### src/rtl/serial_pkg.sv
// Shared types and constants for the inter-board serial move link (rx and tx sides).
package serial_pkg;

  typedef enum logic [2:0] {
    IDLE,
    START,
    DATA,
    STOP,
    HOLDOFF
  } rx_state_t;

  localparam logic [3:0] SAMP_LO   = 4'd7;
  localparam logic [3:0] SAMP_MID  = 4'd8;
  localparam logic [3:0] SAMP_HI   = 4'd9;
  localparam logic [3:0] LAST_SAMP = 4'd15;

  function automatic logic majority3(input logic a, input logic b, input logic c);
    return (a & b) | (a & c) | (b & c);
  endfunction

endpackage

### src/rtl/baud_tick_gen.sv
// Oversample tick generator: one-cycle tick every CLK_PER_SAMP clocks while run_in is high.
module baud_tick_gen #(
  parameter int CLK_PER_SAMP = 423
) (
  input  logic clk_in,
  input  logic rst_in,
  input  logic run_in,
  output logic tick_out
);

  localparam int CW = (CLK_PER_SAMP > 1) ? $clog2(CLK_PER_SAMP) : 1;
  localparam logic [CW-1:0] CNT_LAST = CW'(CLK_PER_SAMP - 1);

  logic [CW-1:0] clk_cnt_q, clk_cnt_d;

  always_comb begin
    clk_cnt_d = clk_cnt_q + 1'b1;
    if (!run_in || (clk_cnt_q == CNT_LAST)) clk_cnt_d = '0;
  end

  always_ff @(posedge clk_in or negedge rst_in) begin
    if (!rst_in) clk_cnt_q <= '0;
    else         clk_cnt_q <= clk_cnt_d;
  end

  assign tick_out = run_in && (clk_cnt_q == CNT_LAST);

endmodule

### src/rtl/serial_move_rx.sv
// 8N1 receiver for the move link: 16x oversampling, 3-sample majority vote, framing check,
// and a post-frame hold-off that absorbs line turnaround between boards.
//
// state   | meaning
// IDLE    | waiting for a 1->0 edge on the synchronised line
// START   | validating the start bit at its centre
// DATA    | collecting PKT_LEN bits, LSB first
// STOP    | checking the stop bit, publishing the byte or flagging a framing error
// HOLDOFF | line ignored for WAITING_COUNT clocks
module serial_move_rx
  import serial_pkg::*;
#(
  parameter int CLK_HZ        = 65_000_000,
  parameter int BAUD_RATE     = 9600,
  parameter int SAMP_PER_BIT  = 16,
  parameter int PKT_LEN       = 8,
  parameter int CLK_PER_SAMP  = 423,
  parameter int WAITING_COUNT = 65_000
) (
  input  logic               clk_in,
  input  logic               rst_in,
  input  logic               rx_in,
  output logic [PKT_LEN-1:0] data_out,
  output logic               ready,
  output logic               frame_err,
  output logic               busy
);

  if (SAMP_PER_BIT != 16) begin : g_bad_samp
    $error("serial_move_rx: SAMP_PER_BIT must be 16");
  end
  if (CLK_PER_SAMP != CLK_HZ / BAUD_RATE / SAMP_PER_BIT) begin : g_bad_rate
    $error("serial_move_rx: CLK_PER_SAMP inconsistent with CLK_HZ/BAUD_RATE");
  end

  localparam int BW = (PKT_LEN > 1) ? $clog2(PKT_LEN) : 1;
  localparam int HW = (WAITING_COUNT > 1) ? $clog2(WAITING_COUNT) : 1;
  localparam logic [BW-1:0] LAST_BIT  = BW'(PKT_LEN - 1);
  localparam logic [HW-1:0] HOLD_LOAD = HW'(WAITING_COUNT - 1);

  rx_state_t          state_q, state_d;
  logic               sync1_q, rx_s_q, rx_prev_q;
  logic [3:0]         samp_cnt_q, samp_cnt_d;
  logic [BW-1:0]      bit_idx_q, bit_idx_d;
  logic [PKT_LEN-1:0] shift_q, shift_d;
  logic [PKT_LEN-1:0] data_q, data_d;
  logic               s_lo_q, s_lo_d, s_mid_q, s_mid_d;
  logic               ready_q, ready_d, ferr_q, ferr_d;
  logic [HW-1:0]      hold_cnt_q, hold_cnt_d;
  logic               run, tick, vote, fall_edge;

  assign run = (state_q == START) || (state_q == DATA) || (state_q == STOP);

  baud_tick_gen #(.CLK_PER_SAMP(CLK_PER_SAMP)) u_tick (
    .clk_in   (clk_in),
    .rst_in   (rst_in),
    .run_in   (run),
    .tick_out (tick)
  );

  // Third vote sample is the live synchronised line on the samp_cnt=9 tick.
  assign vote      = majority3(s_lo_q, s_mid_q, rx_s_q);
  assign fall_edge = rx_prev_q && !rx_s_q;

  always_comb begin
    state_d    = state_q;
    samp_cnt_d = samp_cnt_q;
    bit_idx_d  = bit_idx_q;
    shift_d    = shift_q;
    data_d     = data_q;
    s_lo_d     = s_lo_q;
    s_mid_d    = s_mid_q;
    ready_d    = 1'b0;
    ferr_d     = 1'b0;
    hold_cnt_d = hold_cnt_q;

    if (tick) begin
      samp_cnt_d = samp_cnt_q + 4'd1;
      if (samp_cnt_q == SAMP_LO)  s_lo_d  = rx_s_q;
      if (samp_cnt_q == SAMP_MID) s_mid_d = rx_s_q;
    end

    case (state_q)
      IDLE: begin
        samp_cnt_d = '0;
        bit_idx_d  = '0;
        if (fall_edge) state_d = START;
      end
      START: begin
        if (tick && (samp_cnt_q == SAMP_HI) && vote) begin
          state_d    = IDLE;
          samp_cnt_d = '0;
        end else if (tick && (samp_cnt_q == LAST_SAMP)) begin
          state_d   = DATA;
          bit_idx_d = '0;
        end
      end
      DATA: begin
        if (tick && (samp_cnt_q == SAMP_HI)) shift_d[bit_idx_q] = vote;
        if (tick && (samp_cnt_q == LAST_SAMP)) begin
          if (bit_idx_q == LAST_BIT) state_d = STOP;
          else                       bit_idx_d = bit_idx_q + 1'b1;
        end
      end
      STOP: begin
        if (tick && (samp_cnt_q == SAMP_HI)) begin
          if (vote) begin
            data_d  = shift_q;
            ready_d = 1'b1;
          end else begin
            ferr_d = 1'b1;
          end
          state_d    = HOLDOFF;
          samp_cnt_d = '0;
          hold_cnt_d = HOLD_LOAD;
        end
      end
      HOLDOFF: begin
        samp_cnt_d = '0;
        if (hold_cnt_q == '0) state_d = IDLE;
        else                  hold_cnt_d = hold_cnt_q - 1'b1;
      end
      default: state_d = IDLE;
    endcase
  end

  always_ff @(posedge clk_in or negedge rst_in) begin
    if (!rst_in) begin
      sync1_q    <= 1'b1;
      rx_s_q     <= 1'b1;
      rx_prev_q  <= 1'b1;
      state_q    <= IDLE;
      samp_cnt_q <= '0;
      bit_idx_q  <= '0;
      shift_q    <= '0;
      data_q     <= '0;
      s_lo_q     <= 1'b0;
      s_mid_q    <= 1'b0;
      ready_q    <= 1'b0;
      ferr_q     <= 1'b0;
      hold_cnt_q <= '0;
    end else begin
      sync1_q    <= rx_in;
      rx_s_q     <= sync1_q;
      rx_prev_q  <= rx_s_q;
      state_q    <= state_d;
      samp_cnt_q <= samp_cnt_d;
      bit_idx_q  <= bit_idx_d;
      shift_q    <= shift_d;
      data_q     <= data_d;
      s_lo_q     <= s_lo_d;
      s_mid_q    <= s_mid_d;
      ready_q    <= ready_d;
      ferr_q     <= ferr_d;
      hold_cnt_q <= hold_cnt_d;
    end
  end

  assign data_out  = data_q;
  assign ready     = ready_q;
  assign frame_err = ferr_q;
  assign busy      = (state_q != IDLE);

endmodule

### config.mk
export PLATFORM = asap7
export DESIGN_NAME = serial_move_rx
export DESIGN_NICKNAME = d
export VERILOG_FILES = /design/src/rtl/serial_pkg.sv /design/src/rtl/baud_tick_gen.sv /design/src/rtl/serial_move_rx.sv
export SDC_FILE = /design/constraint.sdc
export NUM_CORES = 1
export LEC_CHECK = 0
export BUFFER_PORTS_ARGS = -buffer_cell BUFx2_ASAP7_75t_R
export CAP_MARGIN = 20
export CORE_AREA = 2 2 11.7 11.9
export CORNER = BC
export DETAILED_ROUTE_END_ITERATION = 6
export DIE_AREA = 0 0 13.7 13.9
export HOLD_SLACK_MARGIN = 5.0
export PLACE_DENSITY_LB_ADDON = 0.25
export SYNTH_ARGS = -nofsm -noshare
export SYNTH_HDL_FRONTEND = slang
export SYNTH_SLANG_ARGS = --single-unit
### constraint.sdc
# times in ps, capacitances in fF
create_clock -name clk_in -period 313 [get_ports clk_in]
set_input_delay 62.6 -clock clk_in [delete_from_list [all_inputs] [get_ports clk_in]]
set_output_delay 62.6 -clock clk_in [all_outputs]
set_load 0.5 [all_outputs]
* After elaboration in Yosys (flattened, before gate mapping) *
Index checks and enable logic that the tools add are counted.

storage, ports and cells
  input port bits = 3
  bits in latches = 0
  memories kept = 0
  output and inout port bits = 11
  register bits = 58
  memory bits (read-only) = 0
  word-level logic and storage cells = 99
  RAM bits = 0

operators by class
  $lt $le $gt $ge = 2
  eq/ne operators = 20
  bitwise logic cells = 5
  multiplexer cells = 30
  add/sub/neg operators = 4
  reductions and logical operators = 24
  div/mod/pow operators = 0
  shift operators = 0
  multiply operators = 0

operators by type and width
  operator                                                                number
  3-bit two-way mux                                                       11
  16-bit two-way mux                                                      2
  16-bit one-hot mux with 2 select lines                                  1
  16-bit zero test                                                        1
  16-bit by 1-bit subtractor with 16-bit output (second input constant)   1
  3-bit one-hot mux with 5 select lines                                   1
  4-bit equality test (second input constant)                             3
  4-bit two-way mux                                                       3
  4-bit one-hot mux with 3 select lines                                   1
  2-bit != test (second input constant)                                   5
  9-bit by 1-bit adder with 9-bit output (second input constant)          1
  9-bit equality test (second input constant)                             1
  9-bit two-way mux                                                       1
  3-bit one-hot mux with 3 select lines                                   1
  8-bit bitwise mux                                                       1
  2-bit by 1-bit != test with 1-bit output (second input constant)        4
  1-bit two-way mux                                                       7
  3-bit by 2-bit equality test with 1-bit output (second input constant)  2
  3-bit equality test (second input constant)                             2
  1-bit logical AND                                                       6
  2-bit AND reduction                                                     3
  3-bit AND reduction                                                     2
  6-bit AND reduction                                                     1
  3-bit nonzero test                                                      2
  other kinds (16)                                                        22

* Longest topological paths before layout *
Gate-level depths: netlist (run 1).

  depth after elaboration = 8
  mapped depth = 9
  mapped depth without buffers = 7

* By module *
Synthesis (run 1) repeated with hierarchy kept, for this count alone.

second synthesis, totals
  cell total of the unflattened synthesis = 311
  area total of the unflattened synthesis = 45.460 sq um

modules (own cells, without submodules)
  module          area each (sq um)  seq. area each (sq um)  cells each  times used
  serial_move_rx  38.724             18.575                  266         1
  baud_tick_gen   6.736              3.412                   45          1

* Least setup slack after synthesis (run 1) *
No wires, ideal clock.

  path type = register to register
  from = register hold_cnt_q[5]
  to = register hold_cnt_q[10]
  arrival time = 224.7 ps
  clock period less this slack = 240.0 ps
  path slack = 73.0 ps
  cell stages (with the launch flop) = 9
  library setup time = 15.3 ps
  data required time = 297.7 ps
  path buffers = 1
  path through = DFFASRHQNx1 AND4x1 AND4x1 NOR3x1 AOI21x1 INVx3 BUFx6f AND5x1 OAI21x1

on the way
  longest elaborated chain between the ends = 3
  elaborated cells between the ends (all ways) = 6
  classes of those cells = add/sub: 1; eq/ne: 1; mux: 2; reduce/logical: 2

ends and longest elaborated chain
  item                                                                               line                                          source
  start, declared                                                                    serial_move_rx.sv:49                          logic [HW-1:0] hold_cnt_q, hold_cnt_d;
  start signal, assigned                                                             serial_move_rx.sv:155                         hold_cnt_q <= hold_cnt_d;
  16-bit by 1-bit subtractor with 16-bit output or 16-bit zero test (tied branches)  serial_move_rx.sv:121, serial_move_rx.sv:120
  16-bit two-way mux or 2-bit != test (tied branches)                                n/a
  16-bit one-hot mux with 2 select lines or 3-bit AND reduction (tied branches)      n/a

Parallel ways exist; a longest one is shown, timed or not. The select of a mux whose other input is x is not followed.
A chain may end at the register's enable or synchronous reset.

* Worst setup path after layout (run 1) *
  from = register state_q[0]
  to = register hold_cnt_q[13]

on the way
  longest elaborated chain between the ends = 7
  elaborated cells between the ends (all ways) = 13
  classes of those cells = eq/ne: 6; mux: 1; reduce/logical: 6

ends and longest elaborated chain
  item                                                                                                              line                   source
  start, declared                                                                                                   serial_move_rx.sv:41   rx_state_t state_q, state_d;
  start signal, assigned                                                                                            serial_move_rx.sv:146  state_q <= state_d;
  3-bit by 1-bit equality test with 1-bit output or 3-bit by 2-bit equality test with 1-bit output (tied branches)  serial_move_rx.sv:52   assign run = (state_q == START) || (state_q == DATA) || (state_q == STOP);
  1-bit logical OR (2 in series)                                                                                    serial_move_rx.sv:52
  1-bit logical AND                                                                                                 baud_tick_gen.sv:26    assign tick_out = run_in && (clk_cnt_q == CNT_LAST);
  1-bit logical AND                                                                                                 serial_move_rx.sv:106  if (tick && (samp_cnt_q == SAMP_HI)) begin
  2-bit by 1-bit != test with 1-bit output (no line)                                                                n/a
  3-bit AND reduction (no line)                                                                                     n/a

Parallel ways exist; a longest one is shown, timed or not.

==> impl_metrics.yaml, run 1 <==
timing:
  fin_skew_ps: 4.266
  tightest_slew_ps: 86.28
  slew_headroom_pct: 73.04
  rsz0062_at_grt: "no"
  finalCriticalPeriod_ps: 269.3
  max_freq_mhz: 3714
  setup_ws_ps: 43.75
  slew_violations: 0
  whs_ps: 15.88
  fin_crit_sh_pct: 86.02
  hold_viol: 0
  setup_violations: 0
  fin_setup_tns_ps: 0
logic_synthesis:
  ys_ff_latch: 58
  seq_area_frac_synth_pct: 48.26
  syn_area_um2: 45.56
  postSynthAreaPerCell_um2: 0.1446
  yosysTopAreaCellShare_pct: 48.26
  yosysUniqueCellTypes: 33
  async_reset_ff_share_pct: 100.0
  ys_warn_count: 1
  synth_area_leaders: "DFFASRHQNx1 48%, NAND2x1 6.7%, AND3x1 5.4%"
  synth-main-ff-cell: "DFFASRHQNx1"
  yosysTopAreaCell: "DFFASRHQNx1"
  synthTopCellsByCount: "58 x DFFASRHQNx1, 35 x INVx1, 35 x NAND2x1"
  synthMostInstantiatedCell: "DFFASRHQNx1"
  syn_inst: 315
die:
  dieWidth_um: 13.70
  std_cell_rows: 36
  fp.dieH_um: 13.90
  start_util_pct: 48.77
  core_um2: 93.43
  num_io_pins: 14
  die_area_um2: 190.4
cts:
  cts_resized: 0
  cts_hold_buf: 0
  cts_root_buf: "BUFx2"
  cts_max_path_buffers: 2
  clkSlewWorstSetupHoldPaths_ps: 21
  h-tree-depth: 3
  cts_tree: "built"
  clk_latency_ps: 45
  cts_buffers: 9
  clock_sinks: 58
  post-cts-setup-buffers: 0
critical_path:
  r2r_end: "hold_cnt_q[13]$_DFFE_PN0P_"
  worst-r2r-cell-count: 7
  end_kind: "register"
  worstSetupPathType: "register to register"
  worstPathArrival_ps: 302
  reg2reg_slack_ps: 44
  critical_path.max_fanout: 13
  r2r_start: "state_q[0]$_DFFE_PN0P_"
  worstPathRequired_ps: 346
  startpoint_type: "register"
routing:
  drc_errors: 0
  ant_nets: 0
  viasPerCell: 6.579
  detail_route.wl_per_cell_um: 1.648
  dr_total_vias: 3066
  drt-pass1-iter-count: 4
  routed_wl_um: 768
  drtIter0Drc: 71
layout:
  drive_gt1_share_pct: 22.84
  nNetsFinal: 392
  fin_cells: 466
  diodes: 0
  fillers: 504
  area_growth_pct: 14.63
  utilization_pct: 55.90
placement:
  dpl.hpwl_um: 563.1
  dpl_worst_slack_ps: 48.04
  globalplace.congestion: 0.5635
  portBuffers: 13
  dp_cells: 450
outcome:
  status: "completed"
hold_path:
  min-delay-start: "rx_in"
  whs_endpoint: "sync1_q$_DFF_PN1_"
  hp-class: "input port to register"
  whs_path_depth: 1
global_route:
  grt_pass1_wl_mm: 1.299
  grt_pass1_vias: 2789
  grt_overflow: 0
  grt_max_degree: 40
  track_usage_pct: 5.046
power_and_ir_drop:
  power_density_nw_per_um2: 11280
  ir_worst_vdd_uv: 3234
  leakage_nw: 25.49
job:
  drv_cap: 0
[state kept, by name (all words and copies together), names as in the netlist, 3 cells and up]
| register | cells |
|---|---|
| bit_idx_q | 3 |
| data_out | 8 |
| hold_cnt_q | 16 |
| samp_cnt_q | 4 |
| shift_q | 8 |
| state_q | 3 |
| u_tick.clk_cnt_q | 9 |
[cell type report]
class / count / area, µm² / share of cell area [%]
Timing Repair Buffer: 16 / 1.210 / 2.317
Inverter: 36 / 1.604 / 3.071
Tie cell: 58 / 2.537 / 4.858
Tap cell: 72 / 2.100 / 4.020
Clock buffer: 16 / 1.793 / 3.434
Multi-Input combinational cell: 210 / 21.00 / 40.20
Sequential cell: 58 / 21.99 / 42.10
[placed cells by master (no fill, tap or decap), types with 5 or more instances in the layout]
cell,netlist,final
AND2x2,18,18
AND3x1,28,28
AND4x1,13,13
AND5x1,5,5
AO21x1,6,6
AOI21x1,6,6
BUFx2,6,24
DFFASRHQNx1,58,58
INVx1,35,35
NAND2x1,35,35
NOR2x1,5,5
OA21x2,24,24
OAI21x1,13,13
OR3x1,20,20
OR4x1,8,8
OR5x1,7,7
TIEHIx1,1,58
[logic make-up (layout without fill, tap and decap cells)]
group                    count (synthesis)  after routing  share of synthesized area (%)
flip-flops                              58             58                          48.26
AND/OR/NAND/NOR                        146            146                          29.92
buffers and inverters                   46             68                          5.568
adder cells (fa/ha/maj)                  1              1                         0.2880
other                                    1             58                        0.09600
XOR/XNOR                                 6              6                          2.112
AO/OA/AOI/OAI                           57             57                          13.76
[layer usage]
metal	wire, µm	track usage (%)
M7	0	0
M3	383	10.09
M6	0	0
M2	314	11.50
M4	56	1.523
M5	14	1.455
[power breakdown]
group / internal [mW] / switching, mW
Combinational: 0.0663 / 0.0901
Sequential: 0.184 / 0.0205
Clock: 0.131 / 0.0972
[stage by stage]
| step | area (µm²) | total power [mW] |
|---|---|---|
| finish | 52.23 | 0.5893 |
| global route | 52.23 | 0.6095 |
| CTS | 52.23 | 0.5916 |
| detailed placement | 50.43 | 0.3651 |
| global placement | 50.43 | 0.3641 |
| floorplan | 48.06 | 0.3479 |
[how the worst max path moves through the flow]
| stage | start | end | slack, ps | depth (start not counted) |
|---|---|---|---|---|
| final | state_q[0]$_DFFE_PN0P_ | hold_cnt_q[13]$_DFFE_PN0P_ | 44 | 7 |
| after CTS | state_q[0]$_DFFE_PN0P_ | hold_cnt_q[13]$_DFFE_PN0P_ | 46 | 7 |
| after global placement | state_q[0]$_DFFE_PN0P_ | hold_cnt_q[13]$_DFFE_PN0P_ | 52 | 7 |
| after detailed placement | state_q[0]$_DFFE_PN0P_ | hold_cnt_q[13]$_DFFE_PN0P_ | 48 | 7 |
| after floorplan | hold_cnt_q[5]$_DFFE_PN0P_ | hold_cnt_q[10]$_DFFE_PN0P_ | 73 | 8 |
| after global routing | state_q[0]$_DFFE_PN0P_ | hold_cnt_q[4]$_DFFE_PN0P_ | 35 | 7 |
[critical path, stage by stage, from the launching register on]
cell         delay, ps
DFFASRHQNx1         67
NAND2x2             31
AND5x1              35
AND4x1              29
AOI21x1             27
INVx3               23
AND4x1              25
OA21x2              16
No activity file was read; power rests on OpenSTA's default activity.
==> run 2, diff against run 1 <==
--- a/config.mk
+++ b/config.mk
@@ -5,7 +5,7 @@
 export SDC_FILE = /design/constraint.sdc
 export NUM_CORES = 1
 export LEC_CHECK = 0
-export BUFFER_PORTS_ARGS = -buffer_cell BUFx2_ASAP7_75t_R
+export BUFFER_PORTS_ARGS = -buffer_cell BUFx4_ASAP7_75t_R
 export CAP_MARGIN = 20
 export CORE_AREA = 2 2 11.7 11.9
 export CORNER = BC
==> run 2 against run 1 <==
  * Design area is 0.34% lower
  * Hold slack improved by 2.8 ps
  * Critical endpoint unchanged
  * Clock power fell by 22%
  * Combinational power about the same
==> impl_metrics.yaml, run 2 (synthesized netlist as in run 1, its figures left out) <==
critical_path:
  crit_path_top_delay_cell: "DFFASRHQNx1"
  cp_cell_sequence: "NAND2x2, AND5x1, AND4x1, AOI21x1, INVx3, AND4x1, OA21x2"
  critical_path.max_fanout: 13
  r2r_start: "state_q[0]$_DFFE_PN0P_"
  worstPathRequired_ps: 346
  end_kind: "register"
  worst-r2r-cell-count: 7
  worstSetupPathType: "register to register"
  critPathMaxStageDelay_ps: 68
  startpoint_type: "register"
  worstPathArrival_ps: 306
  reg2reg_slack_ps: 39
  r2r_end: "hold_cnt_q[13]$_DFFE_PN0P_"
  crit_top_cell: "AND4x1"
  cp_top_family: "simple AND/OR/NAND/NOR gates"
  critPathBufInv: 1
hold_path:
  whs_endpoint: "sync1_q$_DFF_PN1_"
  hp-class: "input port to register"
  min-delay-start: "rx_in"
  whs_path_depth: 1
cts:
  clock_sinks: 58
  cts_max_path_buffers: 2
  cts_buffers: 9
  clkSlewWorstSetupHoldPaths_ps: 23
  cts_resized: 0
  h-tree-depth: 3
  cts_root_buf: "BUFx2"
  cts_tree: "built"
  cts_hold_buf: 0
  post-cts-setup-buffers: 0
  clk_latency_ps: 47
layout:
  utilization_pct: 55.71
  final_cell_mix: "58 x DFFASRHQNx1, 58 x TIEHIx1, 35 x INVx1, 35 x NAND2x1, 28 x AND3x1"
  reg_top3: "hold_cnt_q: 16 flops, u_tick.clk_cnt_q: 9 flops"
  nNetsFinal: 391
  diodes: 0
  area_growth_pct: 14.24
  drive_gt1_share_pct: 22.65
  regMostFlops: "hold_cnt_q"
  largest_register_ffs: 16
placement:
  globalplace.congestion: 0.5647
  portBuffers: 13
  dpl.hpwl_um: 558.4
routing:
  wl_m3_um: 386
  drtIter0Drc: 99
  ant_nets: 0
  viasPerCell: 6.710
  routed_wl_um: 782
  detail_route.wl_per_cell_um: 1.682
  drc_errors: 0
  dr_total_vias: 3120
  drt-pass1-iter-count: 4
  wl_m4_um: 51
  wl_m2_um: 326
power_and_ir_drop:
  leakage_nw: 25.43
  ir_worst_vdd_uv: 3057
  power_density_nw_per_um2: 10370
die:
  std_cell_rows: 36
  core_um2: 93.43
  fp.dieH_um: 13.90
  die_area_um2: 190.4
  num_io_pins: 14
  dieWidth_um: 13.70
  start_util_pct: 48.77
timing:
  fin_setup_tns_ps: 0
  fin_crit_sh_pct: 87.43
  fin_skew_ps: 4.826
  rsz0062_at_grt: "no"
  slew_headroom_pct: 54.58
  max_freq_mhz: 3654
  setup_violations: 0
  slew_violations: 0
  finalCriticalPeriod_ps: 273.6
  tightest_slew_ps: 145.4
  hold_viol: 0
  whs_ps: 18.70
global_route:
  track_usage_pct: 5.066
  grt_pass1_wl_mm: 1.306
  grt_pass1_vias: 2858
  grt_max_degree: 59
  grt_overflow: 0
job:
  drv_cap: 0
outcome:
  status: "completed"
run 2: cell count changes in the layout (fill, tap and decap cells not counted):
cell,change
BUFx2,-15
INVx5,+1
BUFx8,-2
INVx4,+2
INVx3,+3
BUFx4,+13
BUFx12,-2
BUFx3,-1
run 2: worst max path at each step:
stage | from | endpoint | slack (ps) | depth (start not counted)
final | state_q[0]$_DFFE_PN0P_ | hold_cnt_q[13]$_DFFE_PN0P_ | 39 | 7
after CTS | state_q[0]$_DFFE_PN0P_ | hold_cnt_q[13]$_DFFE_PN0P_ | 43 | 7
after detailed placement | state_q[0]$_DFFE_PN0P_ | hold_cnt_q[13]$_DFFE_PN0P_ | 47 | 7
after floorplan | hold_cnt_q[5]$_DFFE_PN0P_ | hold_cnt_q[10]$_DFFE_PN0P_ | 73 | 8
after global routing | state_q[0]$_DFFE_PN0P_ | hold_cnt_q[13]$_DFFE_PN0P_ | 33 | 7
after global placement | state_q[0]$_DFFE_PN0P_ | hold_cnt_q[13]$_DFFE_PN0P_ | 51 | 7
run 2: area by class of cell:
cell class                      count  area [µm²]
Clock buffer                       10      0.8311
Clock inverter                      6      0.4957
Inverter                           36       1.604
Fill cell                         488       41.38
Tap cell                           72       2.100
Tie cell                           58       2.537
Timing Repair Buffer               15       1.502
Sequential cell                    58       21.99
Multi-Input combinational cell    210       21.00
run 2: routing by layer:
layer  up-vias  share of wire, %  GRT usage (%)
M5           0               2.2          1.687
M4          20               6.5          1.483
M3         133                49          9.758
M6           0                 0              0
M1        1187                 -              -
M7           -                 0              0
M2        1780                42          11.83
run 2: through the flow:
step           area [µm²]  power, mW  instances  worst slack, ps
2_1_floorplan       48.06     0.3479        372            73.01
3_3_place_gp        50.72     0.3651        449            50.74
3_5_place_dp        50.72     0.3660        449            47.43
4_1_cts             52.05     0.5424        465            42.75
5_1_grt             52.05     0.5638        465            33.20
6_report            52.05     0.5397        465            39.36
run 2: where the power goes:
part	total [mW]	leakage [nW]	internal, mW	switching, mW
Clock	0.178	0.902	0.0642	0.114
Combinational	0.158	18.6	0.0681	0.0896
Sequential	0.204	5.89	0.184	0.0203
==> run 3, diff against run 2 <==
--- a/config.mk
+++ b/config.mk
@@ -13,6 +13,7 @@
 export DIE_AREA = 0 0 13.7 13.9
 export HOLD_SLACK_MARGIN = 5.0
 export PLACE_DENSITY_LB_ADDON = 0.25
+export REMOVE_ABC_BUFFERS = 1
 export SYNTH_ARGS = -nofsm -noshare
 export SYNTH_HDL_FRONTEND = slang
 export SYNTH_SLANG_ARGS = --single-unit
==> run 3 against run 2 <==
  * Combinational power hardly changed
  * Largest power group is now clock
  * Register-to-register slack improved by 4 ps
  * Routed wire length down 2.2%
  * Cell count did not move
  * Largest cell class unchanged
  * Core utilization increased by 0.50 points
  * Flip-flop and latch count is the same
  * Global-route usage down 0.075 points
  * Via count fell by 0.42%
  * Design area is 0.90% higher
  * Maximum frequency increased by 1.5%
  * Non-clock buffer count unchanged
  * Critical endpoint unchanged
==> impl_metrics.yaml, run 3 (synthesized netlist as in run 1, its figures left out) <==
outcome:
  status: "completed"
cts:
  cts_tree: "built"
  cts_max_path_buffers: 2
  clock_sinks: 58
  cts_buffers: 9
  clkSlewWorstSetupHoldPaths_ps: 20
  clk_latency_ps: 45
  cts_hold_buf: 0
  h-tree-depth: 3
  cts_resized: 0
  cts_root_buf: "BUFx2"
  post-cts-setup-buffers: 0
power_and_ir_drop:
  p_int_mw: 0.3832
  p_sw_mw: 0.2090
  power_density_nw_per_um2: 11280
  power_frac_comb_pct: 26.8
  swShare_pct: 35.29
  ir_worst_vdd_uv: 3796
  power_mw: 0.5923
  clkPwrFrac_pct: 38.8
  leakage_nw: 25.92
  power_frac_seq_pct: 34.4
timing:
  hold_viol: 0
  finalCriticalPeriod_ps: 269.5
  max_freq_mhz: 3711
  fin_crit_sh_pct: 86.09
  fin_setup_tns_ps: 0
  fin_skew_ps: 4.534
  setup_violations: 0
  tightest_slew_ps: 107.6
  slew_violations: 0
  rsz0062_at_grt: "no"
  slew_headroom_pct: 66.38
die:
  fp.dieH_um: 13.90
  die_area_um2: 190.4
  std_cell_rows: 36
  dieWidth_um: 13.70
  num_io_pins: 14
  start_util_pct: 48.77
  core_um2: 93.43
critical_path:
  crit_top_cell: "AND4x1"
  cp_cell_sequence: "NAND2x2, AND5x1, AND4x1, AOI21x1, INVx3, AND4x1, OA21x2"
  worstSetupPathType: "register to register"
  reg2reg_slack_ps: 44
  end_kind: "register"
  crit_path_top_delay_cell: "DFFASRHQNx1"
  worstPathRequired_ps: 345
  worstPathArrival_ps: 301
  startpoint_type: "register"
  critical_path.max_fanout: 13
  critPathMaxStageDelay_ps: 67
placement:
  globalplace.congestion: 0.5565
  portBuffers: 13
  dpl.hpwl_um: 551.9
routing:
  dr_total_vias: 3107
  drt-pass1-iter-count: 4
  routed_wl_um: 765
  drc_errors: 0
  detail_route.wl_per_cell_um: 1.645
  ant_nets: 0
  viasPerCell: 6.682
  drtIter0Drc: 66
layout:
  fillers: 493
  area_growth_pct: 15.27
  utilization_pct: 56.21
  diodes: 0
  largest_register_ffs: 16
  final_cell_mix: "58 x DFFASRHQNx1, 58 x TIEHIx1, 35 x INVx1, 35 x NAND2x1, 28 x AND3x1"
  regMostFlops: "hold_cnt_q"
  reg_top3: "hold_cnt_q: 16 flops, u_tick.clk_cnt_q: 9 flops"
  drive_gt1_share_pct: 22.65
  nNetsFinal: 391
global_route:
  track_usage_pct: 4.990
  grt_max_degree: 59
  grt_pass1_vias: 2737
  grt_overflow: 0
  grt_pass1_wl_mm: 1.295
hold_path:
  hp-class: "input port to register"
job:
  drv_cap: 0
[run 3: layout make-up]
class / instances / area (µm²) / area share [%]
multi-input combinational: 210 / 21.00 / 39.98
clock buffer: 16 / 1.793 / 3.415
inverter: 36 / 1.604 / 3.054
timing repair buffer: 15 / 1.502 / 2.860
tie: 58 / 2.537 / 4.831
tap: 72 / 2.100 / 3.998
sequential: 58 / 21.99 / 41.87
[run 3: per-stage QoR]
step	setup slack [ps]	instances	hold slack (ps)	cell area [µm²]
2_1_floorplan	31.13	362	30.83	47.12
6_report	43.53	465	20.77	52.52
4_1_cts	45.31	465	19.84	52.52
3_5_place_dp	48.33	449	31.95	50.72
3_3_place_gp	52.50	449	31.58	50.72
5_1_grt	37.15	465	17.55	52.52
[run 3: worst paths after layout]
path	startpoint	end	cells after the start
worst max-delay path	state_q[0]$_DFFE_PN0P_	hold_cnt_q[13]$_DFFE_PN0P_	7
max in group asynchronous	rst_in	rx_s_q$_DFF_PN1_	1
min in group asynchronous	rst_in	hold_cnt_q[12]$_DFFE_PN0P_	1
worst max register to register	state_q[0]$_DFFE_PN0P_	hold_cnt_q[13]$_DFFE_PN0P_	7
worst min-delay path	rx_in	sync1_q$_DFF_PN1_	1
worst min register to register	sync1_q$_DFF_PN1_	rx_s_q$_DFF_PN1_	1
[run 3: critical path, delay by kind of cell (launching register included)]
kind | cells | cell delay (ps)
AO/OA/AOI/OAI | 2 | 43
AND/OR/NAND/NOR | 4 | 120
buffers and inverters | 1 | 24
flip-flops | 1 | 67
[run 3: routing by layer]
layer / routed length (µm) / vias up / GRT usage [%]
M1: - / 1187 / -
M3: 373 / 160 / 9.445
M7: 0 / - / 0
M4: 50 / 15 / 1.381
M5: 14 / 0 / 1.603
M6: 0 / 0 / 0
M2: 327 / 1745 / 11.97
[run 3: power by group through the flow]
stage,clock network (mW),logic (mW),registers (mW)
CTS,0.232,0.158,0.204
global placement,0,0.156,0.209
detailed placement,0,0.158,0.209
global route,0.241,0.167,0.205
finish,0.230,0.159,0.204
floorplan,0,0.124,0.213
